**config.mk**
```make
export PLATFORM = ihp-sg13g2
export DESIGN_NAME = fpu_result_writeback
export DESIGN_NICKNAME = d
export VERILOG_FILES = /design/src/rtl/fpu_result_writeback.sv
export SDC_FILE = /design/constraint.sdc
export NUM_CORES = 1
export LEC_CHECK = 0
export BUFFER_PORTS_ARGS = -buffer_cell sg13g2_buf_2
export CAP_MARGIN = 30
export CORE_MARGIN = 25
export CORE_UTILIZATION = 48
export DETAILED_ROUTE_END_ITERATION = 10
export GPL_TIMING_DRIVEN = 0
export PLACE_DENSITY = 0.77
export SKIP_LAST_GASP = 1
export SYNTH_ARGS = -nofsm -noshare
export SYNTH_HDL_FRONTEND = slang
export SYNTH_SLANG_ARGS = --single-unit
export TNS_END_PERCENT = 1
```
**constraint.sdc**
```tcl
create_clock -name clk -period 1 [get_ports clk]
set_input_delay 0.05 -clock clk [delete_from_list [all_inputs] [get_ports clk]]
set_output_delay 0.05 -clock clk [all_outputs]
set_load 0.01 [all_outputs]
```
**src/rtl/fpu_result_writeback.sv**
```systemverilog
// FPU result write-back: FWFT result FIFO, sticky IEEE flags and an optional precise-trap
// sequencer (RUN -> DRAIN -> TRAP), compiled in when FPU_WB_TRAP_EN is defined.
module fpu_result_writeback #(
    parameter int BIT_WIDTH  = 64,
    parameter int FIFO_DEPTH = 4,
    parameter int TAG_WIDTH  = 6
) (
    input  logic                 clk,
    input  logic                 rst_n,
    input  logic                 i_valid,
    output logic                 o_ready,
    input  logic [BIT_WIDTH-1:0] i_result,
    input  logic [4:0]           i_exception,
    input  logic [TAG_WIDTH-1:0] i_tag,
    output logic                 o_wb_valid,
    input  logic                 i_wb_ready,
    output logic [BIT_WIDTH-1:0] o_wb_data,
    output logic [TAG_WIDTH-1:0] o_wb_tag,
    output logic [4:0]           o_wb_exc,
    input  logic [4:0]           i_trap_mask,
    output logic [4:0]           o_sticky,
    input  logic [4:0]           i_sticky_clr,
    output logic                 o_trap,
    output logic [TAG_WIDTH-1:0] o_trap_tag,
    output logic [4:0]           o_trap_flags,
    input  logic                 i_trap_ack
);
    localparam int AW = (FIFO_DEPTH > 1) ? $clog2(FIFO_DEPTH) : 1;
    localparam int CW = AW + 1;
    localparam logic [CW-1:0] DEPTH_C = CW'(FIFO_DEPTH);

    logic [BIT_WIDTH-1:0] data_mem [FIFO_DEPTH];
    logic [TAG_WIDTH-1:0] tag_mem  [FIFO_DEPTH];
    logic [4:0]           exc_mem  [FIFO_DEPTH];

    logic [AW-1:0] wr_ptr_q, wr_ptr_d;
    logic [AW-1:0] rd_ptr_q, rd_ptr_d;
    logic [CW-1:0] count_q, count_d;
    logic [4:0]    sticky_q, sticky_d;
    logic          run_ok;
    logic          accept;
    logic          pop;

    assign accept = i_valid & o_ready;
    assign pop    = o_wb_valid & i_wb_ready;

    // Gated with rst_n so the block advertises nothing while held in reset.
    assign o_ready = rst_n & run_ok & (count_q < DEPTH_C);

    always_comb begin
        wr_ptr_d = wr_ptr_q;
        rd_ptr_d = rd_ptr_q;
        count_d  = count_q;
        if (accept) wr_ptr_d = wr_ptr_q + AW'(1);
        if (pop)    rd_ptr_d = rd_ptr_q + AW'(1);
        case ({accept, pop})
            2'b10:   count_d = count_q + CW'(1);
            2'b01:   count_d = count_q - CW'(1);
            default: count_d = count_q;
        endcase
        // A flag raised by the accepting result beats a simultaneous clear.
        sticky_d = (sticky_q & ~i_sticky_clr) | (accept ? i_exception : 5'b0);
    end

    always_ff @(posedge clk or negedge rst_n) begin
        if (!rst_n) begin
            wr_ptr_q <= '0;
            rd_ptr_q <= '0;
            count_q  <= '0;
            sticky_q <= '0;
        end else begin
            wr_ptr_q <= wr_ptr_d;
            rd_ptr_q <= rd_ptr_d;
            count_q  <= count_d;
            sticky_q <= sticky_d;
        end
    end

    always_ff @(posedge clk) begin
        if (accept) begin
            data_mem[wr_ptr_q] <= i_result;
            tag_mem[wr_ptr_q]  <= i_tag;
            exc_mem[wr_ptr_q]  <= i_exception;
        end
    end

    // Storage is never reset, so the head is masked to zero whenever the FIFO is empty.
    assign o_wb_valid = (count_q != '0);
    assign o_wb_data  = o_wb_valid ? data_mem[rd_ptr_q] : '0;
    assign o_wb_tag   = o_wb_valid ? tag_mem[rd_ptr_q]  : '0;
    assign o_wb_exc   = o_wb_valid ? exc_mem[rd_ptr_q]  : '0;
    assign o_sticky   = sticky_q;

`ifdef FPU_WB_TRAP_EN
    typedef enum logic [1:0] {
        ST_RUN   = 2'd0,
        ST_DRAIN = 2'd1,
        ST_TRAP  = 2'd2
    } state_t;

    state_t                state_q;
    logic                  trap_q;
    logic [TAG_WIDTH-1:0]  trap_tag_q;
    logic [4:0]            trap_flags_q;
    logic [4:0]            unmasked;

    assign unmasked = i_exception & i_trap_mask;

    always_ff @(posedge clk or negedge rst_n) begin
        if (!rst_n) begin
            state_q      <= ST_RUN;
            trap_q       <= 1'b0;
            trap_tag_q   <= '0;
            trap_flags_q <= '0;
        end else begin
            case (state_q)
                ST_RUN: begin
                    if (accept && (unmasked != 5'b0)) begin
                        state_q      <= ST_DRAIN;
                        trap_tag_q   <= i_tag;
                        trap_flags_q <= unmasked;
                    end
                end
                ST_DRAIN: begin
                    // Older results (including the faulting one) must leave first.
                    if (count_q == '0) begin
                        state_q <= ST_TRAP;
                        trap_q  <= 1'b1;
                    end
                end
                ST_TRAP: begin
                    if (i_trap_ack) begin
                        state_q <= ST_RUN;
                        trap_q  <= 1'b0;
                    end
                end
                default: begin
                    state_q <= ST_RUN;
                    trap_q  <= 1'b0;
                end
            endcase
        end
    end

    assign run_ok       = (state_q == ST_RUN);
    assign o_trap       = trap_q;
    assign o_trap_tag   = trap_tag_q;
    assign o_trap_flags = trap_flags_q;
`else
    logic unused_trap_inputs;

    assign unused_trap_inputs = ^{i_trap_mask, i_trap_ack};
    assign run_ok             = 1'b1;
    assign o_trap             = 1'b0;
    assign o_trap_tag         = '0;
    assign o_trap_flags       = '0;
`endif

endmodule
```
==> impl_metrics.py, run 1 <==
metrics = {
    "route": {
        "routed_wl_mm": 50.4,
        "wl_metal2_mm": 27.6,
        "wl_per_cell_um": 32.2,
        "wl_metal3_mm": 22.3,
        "drc": 0,
        "antenna_left": 0,
        "drt-vias-per-instance": 5.48,
        "num_vias": 8586,
        "dr.pass1.iters": 4,
        "first_iter_violations": 285,
        "metal4RoutedLength_um": 550,
    },
    "sta": {
        "hold_viol_final": 0,
        "tightest_slew_ns": 0.403,
        "worst_slack_ns": -0.385,
        "period_needed_ns": 1.39,
        "slew_headroom_pct": 83.9,
        "skew_ns": 0.00538,
        "rsz0062_at_grt": "true",
        "slew_viol_final": 0,
        "max_freq_mhz": 722,
        "drv_fanout": 0,
        "fin_crit_sh_pct": 139,
        "setup_violations": 382,
    },
    "final_layout": {
        "n_fill_cell": 2204,
        "fin_util_pct": 66.1,
        "nets": 1657,
        "fin_area_um2": 34600,
        "n_antenna_cell": 0,
        "synthToLayoutAreaGrowth_pct": 34.3,
        "layout-drive-gt1-share_pct": 21.8,
    },
    "synth": {
        "yosysTopAreaCell": "dfrbpq_1",
        "synth_top_cells_by_count": "dfrbpq_1 (312), mux2_1 (302), and2_1 (77), mux4_1 (75), buf_1 (29)",
        "synth.top_cell.area_share_pct": 59.3,
        "syn_area_um2": 25800,
        "synthFlopType": "dfrbpq_1",
        "synth.distinct_cells": 26,
        "synthSimpleGateAreaFrac_pct": 3.63,
        "synthMuxAreaShare_pct": 32.3,
        "synth_area_leaders": "dfrbpq_1 (59%), mux2_1 (21%), mux4_1 (11%)",
        "synth_comb_area_leader": "multiplexers",
        "synth-compound-area-share_pct": 0.514,
        "synth-xor-area-share_pct": 0.169,
        "ys_ff_latch": 312,
        "synth_cells": 886,
        "syn_area_per_cell_um2": 29.1,
        "synth-seq-area-share_pct": 59.3,
        "yosys.cell_count.top_type": "dfrbpq_1",
        "yosysWarningCount": 1,
    },
    "setup_path": {
        "crit_path_end_kind": "flip-flop",
        "required_ns": 1.18,
        "critPathMaxFanout": 8,
        "arrival_ns": 1.57,
        "crit_type": "input pin to flip-flop",
        "startpoint_type": "input pin",
    },
    "power": {
        "pwr-share-seq_pct": 49.6,
        "power.switching_mw": 12.1,
        "ir_drop_v": 0.0194,
        "p_comb_share_pct": 32.2,
        "power.internal_mw": 43.1,
        "pwr_density_cell_nw_per_um2": 1590,
        "p_leak_nw": 1440,
        "clockPowerShare_pct": 18.2,
        "p_sw_share_pct": 21.9,
    },
    "floorplan": {
        "fp.dieW_um": 282,
        "rows": 60,
        "io_pins": 184,
        "core_um2": 52400,
        "initial_utilization_pct": 49.2,
        "dieHeight_um": 282,
        "taps": 0,
        "die-area_um2": 79400,
    },
    "global_routing": {
        "antenna_found_initial": 0,
        "grt_max_degree": 9,
        "grt_use_total_pct": 8.20,
        "grt_pass1_vias": 9877,
        "grt_pass1_wl_mm": 76.0,
        "grt_overflow_total": 0,
    },
    "clock_tree": {
        "clock_path_buffers": 3,
        "cts_tree": "built",
        "clkSinkCount": 312,
        "path_clk_slew_ns": 0.03,
        "htreeDepth": 3,
        "clk_latency_ns": 0.31,
        "numCtsBuffers": 48,
        "cts-root-buf": "buf_8",
    },
    "run": {
        "max_cap_violations": 0,
    },
    "status": {
        "violations": "negative setup slack",
        "status": "finished with violations",
    },
    "placement": {
        "postPlaceCellArea_um2": 30100,
        "place_worst_setup_slack_ns": -1.74,
        "io_buffers": 164,
        "gp_congestion": 0.514,
        "dp_hpwl_mm": 36.9,
    },
    "worst_hold_path": {
        "hold_class": "input pin to asynchronous set/reset pin",
    },
}
==> layout make-up <==
| class | instances | area, um2 | share of cell area, % |
|---|---|---|---|
| Inverter | 4 | 21.8 | 0.0629 |
| Buffer | 73 | 1300 | 3.76 |
| Tie cell | 312 | 2260 | 6.54 |
| Sequential cell | 312 | 15300 | 44.2 |
| Multi-Input combinational cell | 492 | 9460 | 27.3 |
| Timing Repair Buffer | 324 | 4250 | 12.3 |
| Clock buffer | 49 | 2030 | 5.85 |
==> placed cells by master (no fill, tap or decap), drive strengths merged <==
cell | netlist | routed
buf | 76 | 366
dfrbpq | 312 | 312
mux2 | 302 | 302
tiehi | 1 | 300
dlygate4sd3 | 0 | 80
and2 | 77 | 77
mux4 | 75 | 75
tielo | 1 | 12
nor2b | 8 | 8
a21o | 5 | 5
o21ai | 5 | 5
nor3 | 4 | 4
inv | 4 | 4
xnor2 | 3 | 3
nand2b | 3 | 3
nand3b | 2 | 2
nor2 | 2 | 2
or3 | 1 | 1
nand2 | 1 | 1
nand4 | 1 | 1
a221oi | 1 | 1
nand3 | 1 | 1
a21oi | 1 | 1
==> sequential cells by signal, summed over array words and instances (netlist names) <==
signal	flops
wr_ptr_q	2
tag_mem	24
count_q	3
data_mem	256
rd_ptr_q	2
exc_mem	20
o_sticky	5
==> repair_timing <==
item	CTS	global route
setup endpoints to repair	386	383
pin swaps	6	0
endpoints found under the hold margin	305	0
gates cloned	0	0
setup buffers	21	0
gates resized for setup	174	3
hold buffers	80	0
==> worst max-delay path: stages <==
cell and delay [ns]:
buf_2 0.14, buf_4 0.16, buf_2 0.15, nand3b_1 0.13, buf_4 0.11, buf_16 0.08, nor3_2 0.13, buf_8 0.12
buf_8 0.10, buf_8 0.09, buf_4 0.12, mux2_1 0.18
==> cells by family after synthesis <==
group	Yosys count
compound gates	12
xor+xnor	3
buf+inv	80
flops	312
mux	377
other cells	2
simple gates	100
==> per-stage QoR <==
stage          hold WS, ns  setup TNS, ns  instances  total power, mW
2_1_floorplan        0.147         -13.05       1196             37.9
5_1_grt             0.0107        -134.55       1566             57.5
4_1_cts            0.00979         -99.34       1566             55.5
3_3_place_gp         0.232         -97.73       1360             42.5
6_report            0.0271        -111.61       1566             55.2
3_5_place_dp         0.236        -461.67       1420             43.4
==> layer usage <==
layer	GRT usage, %	up-vias	part of all wire, %
Metal4	0.112	2	1.1
Metal5	0	-	0.0040
Metal3	13.2	56	44
Metal1	-	4625	-
Metal2	20.2	3903	55
==> worst paths after layout <==
path	slack (ns)	cells past startpoint	start	end
setup / recovery	-0.39	12	rst_n	data_mem[2][57]$_DFFE_PP_
hold / removal	0.03	1	rst_n	o_sticky[2]$_DFF_PN0_
setup reg to reg	-0.37	9	count_q[2]$_DFFE_PN0P_	data_mem[2][57]$_DFFE_PP_
hold reg to reg	0.31	1	data_mem[3][22]$_DFFE_PP_	data_mem[3][22]$_DFFE_PP_
max in group asynchronous	0.64	3	rst_n	count_q[0]$_DFFE_PN0P_
min in group clk	0.04	3	i_wb_ready	rd_ptr_q[0]$_DFFE_PN0P_
==> power by group through the flow <==
stage               Combinational (mW)  Clock [mW]  Sequential, mW
floorplan                         11.3           0            26.7
global placement                  15.2           0            27.3
detailed placement                15.9           0            27.5
CTS                               17.9        10.1            27.4
global route                      19.1        10.5            27.9
finish                            17.8        10.0            27.4
Note: power is estimated with default switching activity, not from simulation.
==> inputs of run 2 (changes only) <==
--- a/config.mk
+++ b/config.mk
@@ -13,6 +13,7 @@
 export GPL_TIMING_DRIVEN = 0
 export PLACE_DENSITY = 0.77
 export SKIP_LAST_GASP = 1
+export SLEW_MARGIN = 20
 export SYNTH_ARGS = -nofsm -noshare
 export SYNTH_HDL_FRONTEND = slang
 export SYNTH_SLANG_ARGS = --single-unit
==> constraint.sdc (replaced) <==
create_clock -name clk -period 1 [get_ports clk]
set_input_delay 0.1 -clock clk [delete_from_list [all_inputs] [get_ports clk]]
set_output_delay 0.1 -clock clk [all_outputs]
set_load 0.01 [all_outputs]
==> impl_metrics.py, run 2 (synthesis gave the netlist of run 1 again) <==
metrics = {
    "setup_path": {
        "critical_path.top_delay_family": "buffers and inverters",
        "cpPeakStageDelay_ns": 0.23,
        "path_depth": 8,
        "reg2reg_depth": 8,
        "required_ns": 0.90,
        "crit_buf_inv": 6,
        "startpoint_type": "flip-flop",
        "critPathMaxFanout": 8,
        "critPathSlowestCell": "mux4_1",
        "arrival_ns": 1.31,
        "crit_type": "flip-flop to output port",
        "cp_common_cell": "buf_16",
        "crit_path_end_kind": "output port",
        "crit_chain": "buf_8 -> buf_16 -> buf_16 -> buf_16 -> buf_16 -> mux4_1 -> and2_1 -> buf_2",
    },
    "final_layout": {
        "nets": 1643,
        "largest_register_ffs": 256,
        "layout-drive-gt1-share_pct": 21.9,
        "layout_common_cells": "dfrbpq_1 (307), mux2_1 (302), tiehi (300)",
        "synthToLayoutAreaGrowth_pct": 33.5,
        "fin_util_pct": 65.7,
        "layout_commonest_cell": "dfrbpq_1",
        "regMostFlops": "data_mem",
        "largestRegisters": "data_mem: 256 flops, tag_mem: 24 flops, exc_mem: 20 flops",
        "n_antenna_cell": 0,
    },
    "power": {
        "p_sw_share_pct": 21.9,
        "ir_drop_v": 0.0184,
        "pwr_density_cell_nw_per_um2": 1610,
        "power.switching_mw": 12.1,
        "p_total_mw": 55.4,
        "p_leak_nw": 1450,
        "power.internal_mw": 43.3,
        "pwr-share-seq_pct": 49.5,
        "p_comb_share_pct": 32.5,
        "clockPowerShare_pct": 18.0,
    },
    "clock_tree": {
        "cts_tree": "built",
        "path_clk_slew_ns": 0.03,
        "cts-root-buf": "buf_8",
        "numCtsBuffers": 48,
        "htreeDepth": 3,
        "clkSinkCount": 312,
        "clock_path_buffers": 3,
        "clk_latency_ns": 0.30,
    },
    "floorplan": {
        "io_pins": 184,
        "fp.dieW_um": 282,
        "dieHeight_um": 282,
        "core_um2": 52400,
        "taps": 0,
        "rows": 60,
        "initial_utilization_pct": 49.2,
        "die-area_um2": 79400,
    },
    "run": {
        "max_cap_violations": 0,
    },
    "route": {
        "wl_metal2_mm": 27.2,
        "wl_per_cell_um": 32.5,
        "wl_metal3_mm": 22.8,
        "drt-vias-per-instance": 5.54,
        "top_layer": "Metal4",
        "antenna_left": 0,
        "dr.pass1.iters": 4,
        "drc": 0,
        "first_iter_violations": 300,
        "routed_wl_mm": 50.5,
        "metal4RoutedLength_um": 500,
        "num_vias": 8600,
    },
    "status": {
        "status": "finished with violations",
        "violations": "negative setup slack",
    },
    "placement": {
        "io_buffers": 164,
        "dp_hpwl_mm": 37.0,
        "gp_congestion": 0.521,
    },
    "global_routing": {
        "grt_use_total_pct": 8.19,
        "grt_overflow_total": 0,
        "grt_pass1_vias": 9757,
        "antenna_found_initial": 0,
        "grt_pass1_wl_mm": 75.6,
        "grt_max_degree": 9,
    },
    "sta": {
        "hold_viol_final": 0,
        "skew_ns": 0.00792,
        "drv_fanout": 0,
        "max_freq_mhz": 707,
        "slew_viol_final": 0,
        "worst_slack_ns": -0.414,
        "fin_crit_sh_pct": 141,
        "rsz0062_at_grt": "true",
        "period_needed_ns": 1.41,
        "setup_violations": 374,
        "setup_tns_ns": -112.43,
        "slew_headroom_pct": 83.3,
        "tightest_slew_ns": 0.418,
    },
    "worst_hold_path": {
        "hold_path_depth": 2,
        "hold_class": "input pin to flip-flop",
    },
}
-- run 2: final timing paths --
kind                                            from                   endpoint  slack, ns
max reg2reg                   count_q[2]$_DFFE_PN0P_  data_mem[1][14]$_DFFE_PP_      -0.39
min reg2reg                data_mem[0][36]$_DFFE_PP_  data_mem[0][36]$_DFFE_PP_       0.31
min                                     i_result[15]  data_mem[1][15]$_DFFE_PP_       0.02
max in group asynchronous                      rst_n     count_q[0]$_DFFE_PN0P_       0.70
min in group asynchronous                      rst_n      o_sticky[2]$_DFF_PN0_       0.04
max                          rd_ptr_q[0]$_DFFE_PN0P_              o_wb_data[52]      -0.41
-- run 2: layout make-up --
type	count	area, um2
Fill cell	2246	18000
Sequential cell	312	15300
Multi-Input combinational cell	492	9460
Timing Repair Buffer	310	4030
Tie cell	312	2260
Clock buffer	49	2030
Buffer	73	1320
Inverter	4	21.8
-- run 2: layer usage --
metal   vias to the layer above  global-route usage (%)
Metal3                       61                    13.4
Metal2                     3951                    19.9
Metal4                        0                  0.0904
Metal1                     4588                       -
Metal5                        -                       0
-- run 2: power by group through the flow --
stage	combinational, mW	clock [mW]	sequential [mW]
3_5_place_dp	15.9	0	27.5
2_1_floorplan	11.3	0	26.7
3_3_place_gp	15.2	0	27.3
5_1_grt	19.3	10.5	27.9
6_report	18.0	9.98	27.4
4_1_cts	18.1	10.0	27.4
-- run 2: repair_timing --
| item | CTS | global route |
|---|---|---|
| endpoints found under the hold margin | 192 | 1 |
| setup buffers | 18 | 1 |
| setup endpoints to repair | 387 | 383 |
| hold buffers | 67 | 1 |
| pin swaps | 9 | 3 |
| resized for setup | 172 | 2 |
-- run 2: per-stage QoR --
step	cell area, um2	cells	hold slack, ns	setup WS (ns)
global route	34400	1552	0.000913	-0.523
detailed placement	30000	1419	0.289	-1.69
finish	34400	1552	0.0230	-0.414
floorplan	28100	1196	0.197	-0.0720
CTS	34400	1550	0.00119	-0.439
global placement	29600	1360	0.283	-0.561
==> inputs of run 3 (changes only) <==
--- a/config.mk
+++ b/config.mk
@@ -11,7 +11,7 @@
 export CORE_UTILIZATION = 48
 export DETAILED_ROUTE_END_ITERATION = 10
 export GPL_TIMING_DRIVEN = 0
-export PLACE_DENSITY = 0.77
+export PLACE_DENSITY = 0.73
 export SKIP_LAST_GASP = 1
 export SLEW_MARGIN = 20
 export SYNTH_ARGS = -nofsm -noshare
==> impl_metrics.py, run 3 (synthesis gave the netlist of run 1 again) <==
metrics = {
    "sta": {
        "hold_viol_final": 0,
        "fin_crit_sh_pct": 139,
        "worst_slack_ns": -0.388,
        "period_needed_ns": 1.39,
        "holdWs_ns": 0.0311,
        "setup_violations": 379,
        "rsz0062_at_grt": "true",
        "setup_tns_ns": -103.78,
        "max_freq_mhz": 720,
        "drv_fanout": 0,
        "slew_viol_final": 0,
        "skew_ns": 0.00841,
        "slew_headroom_pct": 82.8,
        "tightest_slew_ns": 0.430,
    },
    "final_layout": {
        "layout_commonest_cell": "dfrbpq_1",
        "n_fill_cell": 2248,
        "largestRegisters": "data_mem: 256 flops, tag_mem: 24 flops, exc_mem: 20 flops",
        "regMostFlops": "data_mem",
        "nets": 1651,
        "layout_common_cells": "dfrbpq_1 (308), mux2_1 (302), tiehi (300)",
        "layout-drive-gt1-share_pct": 21.5,
        "largest_register_ffs": 256,
        "fin_area_um2": 34500,
        "synthToLayoutAreaGrowth_pct": 34.0,
        "n_antenna_cell": 0,
    },
    "route": {
        "antenna_left": 0,
        "num_vias": 8567,
        "dr.pass1.iters": 4,
        "first_iter_violations": 354,
        "routed_wl_mm": 49.5,
        "wl_per_cell_um": 31.8,
        "drt-vias-per-instance": 5.49,
        "drc": 0,
    },
    "power": {
        "p_comb_share_pct": 32.2,
        "p_leak_nw": 1440,
        "power.switching_mw": 11.9,
        "p_sw_share_pct": 21.6,
        "clockPowerShare_pct": 18.1,
        "pwr_density_cell_nw_per_um2": 1590,
        "ir_drop_v": 0.0298,
        "p_total_mw": 55.1,
        "power.internal_mw": 43.2,
        "pwr-share-seq_pct": 49.7,
    },
    "floorplan": {
        "initial_utilization_pct": 49.2,
        "die-area_um2": 79400,
        "fp.dieW_um": 282,
        "io_pins": 184,
        "rows": 60,
        "taps": 0,
        "dieHeight_um": 282,
        "core_um2": 52400,
    },
    "global_routing": {
        "grt_use_total_pct": 8.00,
        "grt_pass1_vias": 9842,
        "grt_max_degree": 9,
        "grt_overflow_total": 0,
        "antenna_found_initial": 0,
        "grt_pass1_wl_mm": 74.0,
    },
    "worst_hold_path": {
        "hold_class": "input pin to flip-flop",
        "whs_endpoint": "o_sticky[0]$_DFF_PN0_",
        "hp-start": "i_exception[0]",
        "hold_path_depth": 2,
    },
    "setup_path": {
        "critPathMaxFanout": 8,
        "crit_path_end_kind": "output port",
        "arrival_ns": 1.29,
        "r2r-end": "data_mem[3][9]$_DFFE_PP_",
        "required_ns": 0.90,
        "reg2reg_setup_slack_ns": -0.38,
        "worstReg2RegStart": "count_q[2]$_DFFE_PN0P_",
        "crit_type": "flip-flop to output port",
        "startpoint_type": "flip-flop",
        "startpoint": "rd_ptr_q[0]$_DFFE_PN0P_",
        "reg2reg_depth": 8,
    },
    "clock_tree": {
        "path_clk_slew_ns": 0.03,
        "clock_path_buffers": 3,
        "clkSinkCount": 312,
        "cts_tree": "built",
        "numCtsBuffers": 48,
        "cts-root-buf": "buf_8",
        "htreeDepth": 3,
        "clk_latency_ns": 0.31,
    },
    "status": {
        "status": "finished with violations",
        "violations": "negative setup slack",
    },
    "placement": {
        "gp_congestion": 0.510,
        "io_buffers": 164,
        "dp_hpwl_mm": 36.4,
        "postPlaceCellArea_um2": 30000,
    },
    "run": {
        "max_cap_violations": 0,
    },
}
==> run 3: changes by cell type in the layout (fill, tap and decap cells not counted) <==
| cell | before | now |
|---|---|---|
| buf_16 | 56 | 57 |
| dfrbpq_1 | 307 | 308 |
| buf_2 | 191 | 193 |
| and2_2 | 2 | 0 |
| buf_8 | 60 | 58 |
| buf_4 | 22 | 20 |
| dlygate4sd3_1 | 68 | 77 |
| dfrbpq_2 | 5 | 4 |
| and2_1 | 75 | 77 |
==> run 3: layout make-up <==
cell class	instances	area (um2)	area share, %
Clock buffer	49	2030	5.87
Tie cell	312	2260	6.56
Buffer	73	1340	3.89
Timing Repair Buffer	318	4140	12.0
Inverter	4	21.8	0.0630
Sequential cell	312	15300	44.3
Multi-Input combinational cell	492	9460	27.4
==> run 3: power groups by stage <==
| stage | registers, mW | clock network (mW) | logic (mW) |
|---|---|---|---|
| detailed placement | 27.5 | 0 | 15.8 |
| finish | 27.4 | 10.0 | 17.7 |
| floorplan | 26.7 | 0 | 11.3 |
| CTS | 27.4 | 10.1 | 17.8 |
| global placement | 27.3 | 0 | 15.2 |
| global route | 27.8 | 10.5 | 19.1 |
==> run 3: critical path: stages (launching register included) <==
cell      delay (ns)
dfrbpq_1        0.18
buf_8           0.09
buf_16          0.07
buf_4           0.12
buf_16          0.10
mux4_1          0.24
and2_1          0.09
buf_2           0.08
==> run 3: worst max path at each step <==
stage,cells after the start,slack (ns),to
after floorplan,8,-0.07,data_mem[1][54]$_DFFE_PP_
after global placement,7,-0.46,o_wb_data[33]
after detailed placement,12,-1.62,data_mem[0][35]$_DFFE_PP_
after CTS,8,-0.43,o_wb_data[57]
after global routing,8,-0.49,o_wb_data[57]
final,7,-0.39,o_wb_data[40]
==> run 3: what timing repair did <==
action                                  in CTS  in global routing
hold endpoints to repair                   240                  0
setup buffers                                7                 11
pin swaps                                    8                  3
endpoints found under the setup margin     387                382
gates resized for setup                    158                 15
hold buffers                                77                  0
==> run 3: metal layers <==
metal | up-vias | routed length, um | track usage (%)
Metal5 | - | 0 | 0
Metal4 | 0 | 272 | 0.0691
Metal3 | 44 | 22300 | 13.2
Metal2 | 3933 | 27000 | 19.3
Metal1 | 4590 | - | -
==> run 3: through the flow <==
step                      setup WS (ns)  cells  util [%]
final                            -0.388   1560      66.0
after global routing             -0.489   1560      66.0
after global placement           -0.459   1360      56.6
after CTS                        -0.432   1549      65.5
after floorplan                 -0.0720   1196         -
after detailed placement          -1.62   1419      57.4
